File: src/rtl/ctrl_pkg.sv
// Shared definitions for the up/down counter run controller.
package ctrl_pkg;

  typedef enum logic [1:0] {
    ST_IDLE  = 2'b00,
    ST_RUN   = 2'b01,
    ST_PAUSE = 2'b10,
    ST_HALT  = 2'b11
  } state_t;

  localparam logic [3:0] BCD_MAX = 4'd9;

  // A BCD counter cannot hold a digit above 9, so loads are clamped there.
  function automatic logic [3:0] clamp_load(input logic bcd, input logic [3:0] value);
    return (bcd && (value > BCD_MAX)) ? BCD_MAX : value;
  endfunction

endpackage

File: src/rtl/sync_edge.sv
// Two-flop synchronizer followed by a single-cycle rising-edge pulse.
module sync_edge (
  input  logic clk,
  input  logic reset,
  input  logic din,
  output logic rise
);

  logic r_meta;
  logic r_sync;
  logic r_prev;

  always_ff @(posedge clk or posedge reset) begin
    if (reset) begin
      r_meta <= 1'b0;
      r_sync <= 1'b0;
      r_prev <= 1'b0;
    end else begin
      r_meta <= din;
      r_sync <= r_meta;
      r_prev <= r_sync;
    end
  end

  assign rise = r_sync & ~r_prev;

endmodule

File: src/rtl/ud_counter_ctrl.sv
// Run controller for the up/down loadable counter: button-driven run/pause/halt
// sequencing, prescaled step ticks, and stop-or-bounce handling at the count limit.
module ud_counter_ctrl
  import ctrl_pkg::*;
#(
  parameter int unsigned TICK_DIV = 50_000_000,
  parameter int unsigned PW       = $clog2(TICK_DIV)
) (
  input  logic       clk,
  input  logic       reset,
  input  logic       btn_start,
  input  logic       btn_load,
  input  logic       sw_dir,
  input  logic       sw_mode,
  input  logic       sw_bounce,
  input  logic [3:0] sw_value,
  input  logic       done,
  output logic       enable,
  output logic       updown,
  output logic       mode,
  output logic       load,
  output logic [3:0] load_count,
  output logic [1:0] state_out
);

  localparam logic [PW-1:0] PRESC_LAST = PW'(TICK_DIV - 1);

  state_t          r_state;
  state_t          w_state_nxt;
  logic [PW-1:0]   r_presc;
  logic [PW-1:0]   w_presc_nxt;
  logic            r_enable;
  logic            w_enable_nxt;
  logic            r_load;
  logic            w_load_nxt;
  logic [3:0]      r_load_count;
  logic [3:0]      w_load_count_nxt;
  logic            r_updown;
  logic            w_updown_nxt;
  logic            r_mode;
  logic            w_mode_nxt;
  logic            w_start_e;
  logic            w_load_e;
  logic            w_wrap;

  sync_edge u_sync_start (
    .clk   (clk),
    .reset (reset),
    .din   (btn_start),
    .rise  (w_start_e)
  );

  sync_edge u_sync_load (
    .clk   (clk),
    .reset (reset),
    .din   (btn_load),
    .rise  (w_load_e)
  );

  assign w_wrap = (r_presc == PRESC_LAST);

  // State register
  always_ff @(posedge clk or posedge reset) begin
    if (reset) begin
      r_state <= ST_IDLE;
    end else begin
      r_state <= w_state_nxt;
    end
  end

  // Next-state logic; in PAUSE a load edge takes priority over resume
  always_comb begin
    w_state_nxt = r_state;
    case (r_state)
      ST_IDLE: begin
        if (!w_load_e && w_start_e) begin
          w_state_nxt = ST_RUN;
        end
      end
      ST_RUN: begin
        if (w_start_e) begin
          w_state_nxt = ST_PAUSE;
        end else if (w_wrap && done && !sw_bounce) begin
          w_state_nxt = ST_HALT;
        end
      end
      ST_PAUSE: begin
        if (!w_load_e && w_start_e) begin
          w_state_nxt = ST_RUN;
        end
      end
      ST_HALT: begin
        if (w_load_e) begin
          w_state_nxt = ST_IDLE;
        end
      end
      default: w_state_nxt = ST_IDLE;
    endcase
  end

  // Output / datapath next values; switches track freely outside RUN
  always_comb begin
    w_enable_nxt     = 1'b0;
    w_load_nxt       = 1'b0;
    w_load_count_nxt = r_load_count;
    w_updown_nxt     = r_updown;
    w_mode_nxt       = r_mode;
    w_presc_nxt      = r_presc;

    if (r_state != ST_RUN) begin
      w_updown_nxt = sw_dir;
      w_mode_nxt   = sw_mode;
    end

    case (r_state)
      ST_IDLE: begin
        if (w_load_e) begin
          w_load_nxt       = 1'b1;
          w_load_count_nxt = clamp_load(sw_mode, sw_value);
        end else if (w_start_e) begin
          w_presc_nxt = '0;
        end
      end
      ST_RUN: begin
        if (!w_start_e) begin
          w_presc_nxt = w_wrap ? '0 : (r_presc + PW'(1));
          if (w_wrap) begin
            if (!done) begin
              w_enable_nxt = 1'b1;
            end else if (sw_bounce) begin
              w_updown_nxt = ~r_updown;
              w_enable_nxt = 1'b1;
            end
          end
        end
      end
      ST_PAUSE, ST_HALT: begin
        if (w_load_e) begin
          w_load_nxt       = 1'b1;
          w_load_count_nxt = clamp_load(sw_mode, sw_value);
        end
      end
      default: begin
        w_presc_nxt = '0;
      end
    endcase
  end

  // Output and prescaler registers
  always_ff @(posedge clk or posedge reset) begin
    if (reset) begin
      r_presc      <= '0;
      r_enable     <= 1'b0;
      r_load       <= 1'b0;
      r_load_count <= 4'd0;
      r_updown     <= 1'b1;
      r_mode       <= 1'b0;
    end else begin
      r_presc      <= w_presc_nxt;
      r_enable     <= w_enable_nxt;
      r_load       <= w_load_nxt;
      r_load_count <= w_load_count_nxt;
      r_updown     <= w_updown_nxt;
      r_mode       <= w_mode_nxt;
    end
  end

  assign enable     = r_enable;
  assign load       = r_load;
  assign load_count = r_load_count;
  assign updown     = r_updown;
  assign mode       = r_mode;
  assign state_out  = r_state;

endmodule

File: config.mk
export PLATFORM = ihp-sg13g2
export DESIGN_NAME = ud_counter_ctrl
export DESIGN_NICKNAME = d
export VERILOG_FILES = /design/src/rtl/ctrl_pkg.sv /design/src/rtl/sync_edge.sv /design/src/rtl/ud_counter_ctrl.sv
export SDC_FILE = /design/constraint.sdc
export NUM_CORES = 1
export LEC_CHECK = 0
export BUFFER_PORTS_ARGS = -buffer_cell sg13g2_buf_1
export CAP_MARGIN = 10
export CORE_MARGIN = 20
export CORE_UTILIZATION = 54
export DETAILED_ROUTE_END_ITERATION = 6
export HOLD_SLACK_MARGIN = 0.08
export PLACE_DENSITY_LB_ADDON = 0.08
export SLEW_MARGIN = 20
export SYNTH_ARGS = -nofsm -noshare
export SYNTH_HDL_FRONTEND = slang
export SYNTH_SLANG_ARGS = --single-unit
File: constraint.sdc
create_clock -name clk -period 1.9 [get_ports clk]
set_clock_uncertainty 0.2 [all_clocks]
set_input_delay 0.38 -clock clk [delete_from_list [all_inputs] [get_ports clk]]
set_output_delay 0.38 -clock clk [all_outputs]
set_load 0.005 [all_outputs]
# After elaboration in Yosys (flattened, before gate mapping)
# Cells that the tools add are included.
totals:
  ff_bits: 42
  input_bits: 12
  output_inout_bits: 10
  word_cells: 68
op_classes:
  n_addsub: 1
  order_cmp: 1
  eq_ne: 11
  n_mux: 24
  bitwise: 5
  n_reduce_logical: 13
op_table:
  columns: ["op", "n"]
  rows:
  - ["$mux 26", 4]
  - ["$pmux 26 s2", 1]
  - ["$add 26x1->26 const B", 1]
  - ["$eq 26x26->1 const B", 1]
  - ["$mux 1", 13]
  - ["$mux 2", 4]
  - ["$ne 2x2->1 const B", 4]
  - ["$pmux 2 s3", 1]
  - ["$eq 2x2->1 const B", 2]
  - ["$gt 4x4->1 const B", 1]
  - ["$logic_and 1x1->1", 4]
  - ["$mux 4", 1]
  - ["$ne 2x1->1 const B", 2]
  - ["$reduce_and 4->1", 1]
  - ["$ne 3x3->1 const B", 1]
  - ["$not 1->1", 3]
  - ["$reduce_and 3->1", 1]
  - ["$reduce_or 3->1", 1]
  - ["$and 1x1->1", 2]
  - ["$eq 2x1->1 const B", 1]
  - ["$logic_not 1->1", 2]
  - ["$logic_not 2->1", 1]
  - ["$reduce_and 2->1", 1]
  - ["$reduce_bool 2->1", 1]
  - ["$reduce_or 2->1", 1]

# Logic depth before layout (Yosys ltp)
# Gate-level depths: netlist of the first run.
logic_depth:
  depth_word: 7
  mapped_depth: 8
  mapped_depth_nobuf: 5

# Modules after synthesis
# From an unflattened synthesis of the first run, not the netlist that was laid out.
hier_totals:
  hier_cells: 250
  hier_area_um2: 4040.4
by_module_without_submodules:
  columns: ["module", "n_inst", "cells_each", "area_per_inst_um2", "seq_area_each_um2"]
  rows:
  - ["ud_counter_ctrl", 1, 240, 3710.2, 1763.6]
  - ["sync_edge", 2, 5, 165.1, 147.0]

# Worst setup path before layout of the first run
# OpenSTA, ideal clock, no wires.
synth_path:
  path_kind: "reg-to-reg"
  from: "register r_presc[0]"
  to: "register r_presc[22]"
  setup_time_ns: 0.127
  t_arrival_ns: 1.063
  setup_slack_ns: 0.510
  stages_incl_launch_ff: 7
  n_path_buf: 1
  cell_sequence: "dfrbpq_1 > nand4_1 > buf_4 > or4_1 > nor4_2 > nand4_1 > a22oi_1"
synth_via:
  elab_chain_cells: 4
  elab_cells_between_ends: 5
  classes_between: "add/sub (1); eq/ne (1); mux (3)"
synth_rtl:
  columns: ["element", "line", "source"]
  rows:
  - ["start, declared", "ud_counter_ctrl.sv:30", "logic [PW-1:0] r_presc;"]
  - ["start signal, assigned", "ud_counter_ctrl.sv:159", "r_presc <= w_presc_nxt;"]
  - ["$add 26x1->26 or $eq 26x26->1 (tied branches)", "ud_counter_ctrl.sv:126, ud_counter_ctrl.sv:60", null]
  - ["$mux 26 *", "ud_counter_ctrl.sv:126", "w_presc_nxt = w_wrap ? '0 : (r_presc + PW'(1));"]
  - ["$mux 26 *", "ud_counter_ctrl.sv:125", "if (!w_start_e) begin"]
  - ["$pmux 26 s2 *", "ud_counter_ctrl.sv:115", "case (r_state)"]
# Every way passes the cells marked *; elsewhere a longest branch is shown, timed or not. The select of a mux whose other input is x is not followed.
# A chain may end at the register's enable or synchronous reset.

# Worst setup path in the final report of the first run
# Ends and elaborated chain as after synthesis.

==> metrics.yaml, run 1 <==
outcome:
  outcome: "finished clean"
pwr:
  p_comb_share_pct: 14.3
  p_seq_share_pct: 67.1
  p_sw_uw: 437
  swShare_pct: 21.2
  clockPowerShare_pct: 18.6
  powerDensity_nw_per_um2: 460
  p_leak_nw: 182
  peakVddDrop_uv: 3580
  p_int_mw: 1.63
logic_synthesis:
  synth-seq-cells: 42
  syn_inst: 242
  synth_area_per_cell_um2: 16.6
  syn_nets: 254
  synthesis.area_um2: 4020
  ys_types: 32
  yosys_warnings: 1
  ys_seq_area_share_pct: 51.2
  ys.flop_type: "dfrbpq_1"
finish:
  drive_gt1_share_pct: 6.80
  top_register: "r_presc"
  final_common_cell: "dfrbpq_1"
  largest_reg_flops: 26
  layout_common_cells: "dfrbpq_1 (42), buf_1 (38), nand3_1 (27), nand2_1 (23), inv_1 (21)"
  synthToLayoutAreaGrowth_pct: 11.7
  antennaDiodeCount: 0
  stdcell_count: 294
  nNetsFinal: 302
global_routing:
  grt_pass1_wl_mm: 11.4
  overflow: 0
  grt_max_degree: 9
  antenna_found_initial: 0
  grt_usage_pct: 6.30
  grt_pass1_vias: 1944
cts:
  root_buffer: "buf_4"
  clockBufferDepth: 2
  postCtsResizedCells: 0
  htreeDepth: 3
  clk_pin_slew_ns: 0.05
  numClockSinks: 42
  cts_setup_buffers: 0
  cts_hold_buf: 6
  tritoncts: "built"
  cts_buffers: 9
  insertion_delay_ns: 0.23
sta:
  finalMaxSlewViolations: 0
  worst_pin_slew_ns: 0.317
  fin_setup_tns_ns: 0
  slew_headroom_pct: 87.4
  drv_fanout: 0
  hold_violations: 0
  rsz0062_at_grt: "no"
  fin_crit_sh_pct: 85.1
  setup_viol: 0
  period_needed_ns: 1.62
  max_clock_freq_ghz: 0.618
critical_path:
  worst_setup_path_end_kind: "register"
  r2r_end: "r_presc[22]"
  crit_fanout: 8
  rrSetupSlack_ns: 0.28
  worstSetupPathType: "register to register"
  timing.critical_path.buf_inv: 2
  timing.rr.start: "r_presc[0]"
  crit_path_frequent_cell: "nand4_1"
  cp_slowest_stage_delay_ns: 0.27
  critPathLaunchType: "register"
  cp.arrival_ns: 1.52
  path_cells: "nand4_1, buf_1, nor2_2, nand4_1, buf_1, nand4_1, a22oi_1"
  cpMaxStageDelayCell: "nand4_1"
  rr_worst_depth: 7
  crit_cells: 7
  cp.required_ns: 1.81
  cp_top_family: "simple AND/OR/NAND/NOR gates"
drt:
  dr.pass1.iters: 4
  wl_metal3_mm: 2.96
  drc: 0
  topRoutingLayerUsed: "Metal5"
  vias: 1929
  wl_per_cell_um: 23.6
  antenna_left: 0
  dr_wl_metal4_um: 175
  drt_iter0_markers: 73
  wirelength_mm: 6.94
  post_drt_via_cell_ratio: 6.56
  metal2_length_mm: 3.77
place:
  portBuffers: 21
  globalplace.congestion: 0.480
  dpl.hpwl_mm: 5.20
  placedCellCount: 273
min_path:
  hold_path_end: "load_count[1]"
  holdPathStages: 2
  hold_class: "register to register"
  worstHoldStart: "load_count[1]"
flow_run:
  drv_cap: 0
floorplanning:
  start_util_pct: 56.2
  io_pins: 22
  die_area_um2: 15900
  fp.dieH_um: 126
  tap_cells: 0
  coreArea_um2: 7150
  num_rows: 22
  die_w_um: 126
## Yosys cell counts (3+ instances only)
library cell,instances,area share [%]
dfrbpq_1,42,51
nand3_1,27,6.1
nand2_1,23,4.2
nand4_1,18,4.9
nor2_1,16,2.9
inv_1,15,2.0
o21ai_1,15,3.4
or4_1,9,3.3
nor4_1,7,1.9
nand2b_1,6,1.4
nor3_1,6,1.4
a22oi_1,5,1.4
and2_1,5,1.1
buf_1,5,0.90
xnor2_1,5,1.8
nor2b_1,4,0.90
xor2_1,4,1.4
and4_1,3,1.1
buf_2,3,0.68
nand3b_1,3,0.95
## worst min-delay path: stages, from the launching register on
cell and delay, ns:
dfrbpq_1 0.18, inv_1 0.03, o21ai_1 0.05
## cells by family after synthesis
| group | Yosys count | share of synthesized area (%) |
|---|---|---|
| mux | 2 | 0.903 |
| compound gates | 25 | 6.23 |
| flops | 42 | 51.2 |
| xor+xnor | 9 | 3.25 |
| simple gates | 139 | 34.1 |
| buf+inv | 25 | 4.34 |
## power groups by stage
stage               Clock (mW)  Combinational, mW  Sequential (mW)
global placement             0              0.289             1.39
floorplan                    0              0.181             1.39
finish                   0.384              0.295             1.38
detailed placement           0              0.288             1.40
global route             0.434              0.337             1.39
CTS                      0.397              0.299             1.38
## layout make-up
| class | instances | area [µm²] |
|---|---|---|
| sequential | 42 | 2060 |
| multi-input combinational | 175 | 1790 |
| timing repair buffer | 47 | 401 |
| clock buffer | 9 | 131 |
| clock inverter | 6 | 32.7 |
| fill | 381 | 2660 |
| inverter | 15 | 81.6 |
## worst max path at each step
| stage | startpoint | slack [ns] | to |
|---|---|---|---|
| detailed placement | r_presc[0] | 0.32 | r_presc[13] |
| global route | r_presc[0] | 0.16 | r_presc[13] |
| global placement | state_out[0] | 0.32 | r_presc[18] |
| finish | r_presc[0] | 0.28 | r_presc[22] |
| floorplan | reset | 0.38 | enable |
| CTS | r_presc[0] | 0.31 | r_presc[13] |
## layer usage
layer / GRT usage, % / vias to the layer above
Metal4: 0.0601 / 6
Metal3: 9.72 / 50
Metal5: 0 / -
Metal2: 16.3 / 868
Metal1: - / 1005
## through the flow
step	area, µm²	util, %	hold slack [ns]	total power [mW]	setup WS [ns]
floorplan	4020	-	-0.0164	1.57	0.380
global placement	4230	59.2	-0.0141	1.68	0.322
detailed placement	4230	59.2	-0.0123	1.69	0.324
CTS	4490	62.8	0.0907	2.08	0.313
global route	4490	62.8	0.102	2.16	0.163
finish	4490	62.8	0.103	2.06	0.283
Note: power is estimated with default switching activity, not from simulation.
==> run 2, diff against run 1 <==
--- a/config.mk
+++ b/config.mk
@@ -12,6 +12,7 @@
 export DETAILED_ROUTE_END_ITERATION = 6
 export HOLD_SLACK_MARGIN = 0.08
 export PLACE_DENSITY_LB_ADDON = 0.08
+export REMOVE_ABC_BUFFERS = 1
 export SLEW_MARGIN = 20
 export SYNTH_ARGS = -nofsm -noshare
 export SYNTH_HDL_FRONTEND = slang
==> metrics.yaml, run 2 (synthesis results as in run 1) <==
cts:
  cts_buffers: 9  # unchanged
  tritoncts: "built"
  postCtsResizedCells: 0  # unchanged
  htreeDepth: 3  # unchanged
  clockBufferDepth: 2  # unchanged
  numClockSinks: 42  # unchanged
  insertion_delay_ns: 0.23  # about the same
  root_buffer: "buf_4"
  cts_setup_buffers: 0  # unchanged
  clk_pin_slew_ns: 0.05  # about the same
  cts_hold_buf: 6  # unchanged
floorplanning:
  io_pins: 22  # unchanged
  num_rows: 22  # unchanged
  fp.dieH_um: 126  # unchanged
  die_area_um2: 15900  # unchanged
  coreArea_um2: 7150  # unchanged
  start_util_pct: 56.2  # unchanged
  tap_cells: 0  # unchanged
  die_w_um: 126  # unchanged
sta:
  slew_headroom_pct: 85.1  # -2.3 points
  drv_fanout: 0  # unchanged
  max_clock_freq_ghz: 0.627  # +1.4%
  period_needed_ns: 1.59  # -0.0224 ns
  worst_pin_slew_ns: 0.374  # +0.0575 ns
  fin_crit_sh_pct: 83.9  # -1.2 points
  timing.hold.ws_ns: 0.0981  # -0.00492 ns
  fin_setup_tns_ns: 0  # unchanged
  finalMaxSlewViolations: 0  # unchanged
  setup_viol: 0  # unchanged
  rsz0062_at_grt: "no"
  hold_violations: 0  # unchanged
finish:
  stdcell_count: 292  # -0.68%
  nNetsFinal: 300  # -0.66%
  final_common_cell: "dfrbpq_1"
  largest_reg_flops: 26  # unchanged
  synthToLayoutAreaGrowth_pct: 11.9
  layout_common_cells: "dfrbpq_1 (42), buf_1 (31), nand3_1 (27), nand2_1 (23), inv_1 (21)"
  design_area_um2: 4500  # +0.16%
  antennaDiodeCount: 0  # unchanged
  top_register: "r_presc"
  drive_gt1_share_pct: 8.22  # +1.4 points
global_routing:
  grt_pass1_vias: 1976  # +1.6%
  overflow: 0  # unchanged
  grt_pass1_wl_mm: 11.3  # -0.94%
  grt_max_degree: 9  # unchanged
  antenna_found_initial: 0  # unchanged
  grt_usage_pct: 6.21  # -0.084 points
drt:
  antenna_left: 0  # unchanged
  wl_metal3_mm: 3.13  # +5.9%
  drt_iter0_markers: 96  # +32%
  drc: 0  # unchanged
  wl_per_cell_um: 23.1  # -1.9%
  vias: 1881  # -2.5%
  dr_wl_metal4_um: 101  # -42%
  dr.pass1.iters: 4  # unchanged
  metal2_length_mm: 3.53  # -6.6%
  post_drt_via_cell_ratio: 6.44  # -1.8%
  wirelength_mm: 6.76  # -2.6%
flow_run:
  drv_cap: 0  # unchanged
critical_path:
  cp.required_ns: 1.80  # about the same
  crit_fanout: 7  # -1
  cp.arrival_ns: 1.50  # -0.02 ns
  worstSetupPathType: "register to register"
  critPathLaunchType: "register"
  rrSetupSlack_ns: 0.31  # +0.02 ns
  worst_setup_path_end_kind: "register"
place:
  placed_cell_area_um2: 4220  # -0.21%
  placedCellCount: 270  # -1.1%
  globalplace.congestion: 0.496  # +3.4%
  dpl.hpwl_mm: 5.02  # -3.5%
  portBuffers: 21  # unchanged
pwr:
  p_leak_nw: 185  # +1.5%
  peakVddDrop_uv: 2740  # -23%
  powerDensity_nw_per_um2: 459  # -0.20%
outcome:
  outcome: "finished clean"
min_path:
  hold_class: "register to register"
## run 2: worst max-delay path, cell delays in order, from the launching register on
cell and delay, ns:
dfrbpq_1 0.24, nand4_1 0.13, buf_1 0.16, or4_1 0.29, nor4_2 0.19, nand4_1 0.15
a22oi_1 0.10
## run 2: report_power, final
part | internal [mW] | total (mW) | switching [mW]
Clock | 0.184 | 0.388 | 0.204
Sequential | 1.32 | 1.38 | 0.0597
Combinational | 0.120 | 0.292 | 0.172
## run 2: worst paths after layout
kind	from	end	cells past startpoint
hold reg to reg	load_count[1]	load_count[1]	2
max in group asynchronous	reset	r_presc[7]	4
hold / removal	load_count[1]	load_count[1]	2
min in group asynchronous	reset	updown	2
setup reg to reg	r_presc[0]	r_presc[22]	6
setup / recovery	r_presc[0]	r_presc[22]	6
## run 2: final cells by class
class	instances	area (µm²)
Clock buffer	9	131
Multi-Input combinational cell	175	1790
Clock inverter	6	32.7
Sequential cell	42	2060
Fill cell	367	2650
Timing Repair Buffer	45	408
Inverter	15	81.6
## run 2: per-stage QoR
step	util, %	setup slack [ns]	power [mW]
5_1_grt	62.9	0.200	2.15
3_3_place_gp	59.0	0.331	1.68
3_5_place_dp	59.0	0.325	1.68
6_report	62.9	0.305	2.06
4_1_cts	62.7	0.308	2.08
2_1_floorplan	-	0.115	1.56
## run 2: per-layer routing
metal | share of wire [%] | track usage [%]
Metal2 | 52 | 15.1
Metal3 | 46 | 10.4
Metal4 | 1.5 | 0
Metal5 | 0 | 0
==> run 3, diff against run 2 <==
==> constraint.sdc (replaced) <==
create_clock -name clk -period 1.7 [get_ports clk]
set_clock_uncertainty 0.2 [all_clocks]
set_input_delay 0.34 -clock clk [delete_from_list [all_inputs] [get_ports clk]]
set_output_delay 0.34 -clock clk [all_outputs]
set_load 0.005 [all_outputs]
==> metrics.yaml, run 3 (synthesis results as in run 1) <==
sta:
  hold_violations: 0  # unchanged
  drv_fanout: 0  # unchanged
  worst_pin_slew_ns: 0.328  # -0.0463 ns
  max_clock_freq_ghz: 0.636  # +1.5%
  setup_slack_ns: 0.128  # -0.177 ns
  period_needed_ns: 1.57  # -0.0230 ns
  rsz0062_at_grt: "no"
  fin_crit_sh_pct: 92.5  # +8.5 points
  slew_headroom_pct: 86.9  # +1.8 points
  setup_viol: 0  # unchanged
  timing.hold.ws_ns: 0.0971  # -0.00105 ns
  finalMaxSlewViolations: 0  # unchanged
cts:
  insertion_delay_ns: 0.23  # about the same
  htreeDepth: 3  # unchanged
  root_buffer: "buf_4"
  postCtsResizedCells: 0  # unchanged
  clk_pin_slew_ns: 0.04  # about the same
  numClockSinks: 42  # unchanged
  clockBufferDepth: 2  # unchanged
  cts_buffers: 9  # unchanged
  tritoncts: "built"
pwr:
  powerDensity_nw_per_um2: 508  # +11%
  p_leak_nw: 183  # -1.0%
  finalPower_mw: 2.33  # +13%
  peakVddDrop_uv: 4610  # +68%
floorplanning:
  start_util_pct: 56.2  # unchanged
  fp.dieH_um: 126  # unchanged
  die_area_um2: 15900  # unchanged
  num_rows: 22  # unchanged
  tap_cells: 0  # unchanged
  coreArea_um2: 7150  # unchanged
  io_pins: 22  # unchanged
  die_w_um: 126  # unchanged
flow_run:
  drv_cap: 0  # unchanged
finish:
  multi_input_area_um2: 1790  # unchanged
  drive_gt1_share_pct: 7.67  # -0.55 points
  synthToLayoutAreaGrowth_pct: 13.9
  largest_reg_flops: 26  # unchanged
  nFillCells: 364  # -0.82%
  antennaDiodeCount: 0  # unchanged
  top_register: "r_presc"
  layout_common_cells: "dfrbpq_1 (42), buf_1 (39), nand3_1 (27), nand2_1 (23), inv_1 (21)"
  ff_latch_area_um2: 2060  # unchanged
  final_common_cell: "dfrbpq_1"
  nNetsFinal: 308  # +2.7%
global_routing:
  grt_max_degree: 9  # unchanged
  grt_pass1_wl_mm: 11.7  # +3.2%
  antenna_found_initial: 0  # unchanged
  overflow: 0  # unchanged
  grt_pass1_vias: 1908  # -3.4%
  grt_usage_pct: 6.49  # +0.28 points
drt:
  post_drt_via_cell_ratio: 6.54  # +1.5%
  dr.pass1.iters: 4  # unchanged
  vias: 1961  # +4.3%
  wirelength_mm: 7.19  # +6.5%
  drt_iter0_markers: 84  # -13%
  antenna_left: 0  # unchanged
  wl_per_cell_um: 24.0  # +3.6%
  drc: 0  # unchanged
place:
  dpl.hpwl_mm: 5.40  # +7.5%
  globalplace.congestion: 0.499  # +0.52%
  dp_slack_ns: 0.161  # -0.165 ns
  portBuffers: 21  # unchanged
critical_path:
  cp.arrival_ns: 1.47  # -0.03 ns
  cp.required_ns: 1.60  # -0.20 ns
  worstSetupPathType: "register to register"
  critPathLaunchType: "register"
  crit_fanout: 7  # unchanged
  worst_setup_path_end_kind: "register"
  rrSetupSlack_ns: 0.13  # -0.18 ns
outcome:
  outcome: "finished clean"
min_path:
  hold_class: "input pin to register"
run 3: cell count changes in the layout (fill, tap and decap cells not counted):
cell / change
buf_1: +8
buf_2: -2
buf_8: +1
dlygate4sd3_1: +1
run 3: path summary, 6_finish.rpt:
| check | cells past startpoint | to | startpoint |
|---|---|---|---|
| worst max register to register | 6 | r_presc[22] | r_presc[0] |
| min in group asynchronous | 2 | load | reset |
| max in group asynchronous | 4 | u_sync_start.r_prev | reset |
| worst min register to register | 2 | load_count[1] | load_count[1] |
| worst max-delay path | 6 | r_presc[22] | r_presc[0] |
| worst min-delay path | 3 | load_count[2] | sw_value[2] |
run 3: layout make-up:
cell class	count	share of cell area (%)
sequential	42	45.0
inverter	15	1.78
clock inverter	6	0.714
timing repair buffer	53	10.7
clock buffer	9	2.85
multi-input combinational	175	39.0
run 3: worst max-delay path: stages, from the launching register on:
cell and delay (ns):
dfrbpq_1 0.24, nand4_1 0.12, buf_1 0.15, or4_1 0.29, nor4_2 0.19, nand4_1 0.15, a22oi_1 0.10
run 3: power by group:
| group | internal (mW) | switching, mW |
|---|---|---|
| registers | 1.48 | 0.0665 |
| clock network | 0.205 | 0.225 |
| logic | 0.146 | 0.205 |
run 3: stage by stage:
step / std cells / utilization, % / TNS [ns] / cell area, µm²
2_1_floorplan: 232 / - / -0.836 / 3920
3_3_place_gp: 277 / 59.9 / 0 / 4280
3_5_place_dp: 277 / 59.9 / 0 / 4280
4_1_cts: 299 / 63.8 / 0 / 4560
5_1_grt: 300 / 64.0 / 0 / 4580
6_report: 300 / 64.0 / 0 / 4580
run 3: what timing repair did:
item	CTS	global route
endpoints found under the hold margin	7	1
hold buffers	7	1
setup buffers	0	0
run 3: layer usage:
layer	routed length, µm	vias up	GRT usage [%]	share of wire [%]
Metal3	3050	63	9.61	42
Metal2	3830	884	17.1	53
Metal1	-	1014	-	-
Metal5	0	-	0	0
Metal4	317	0	0.240	4.4
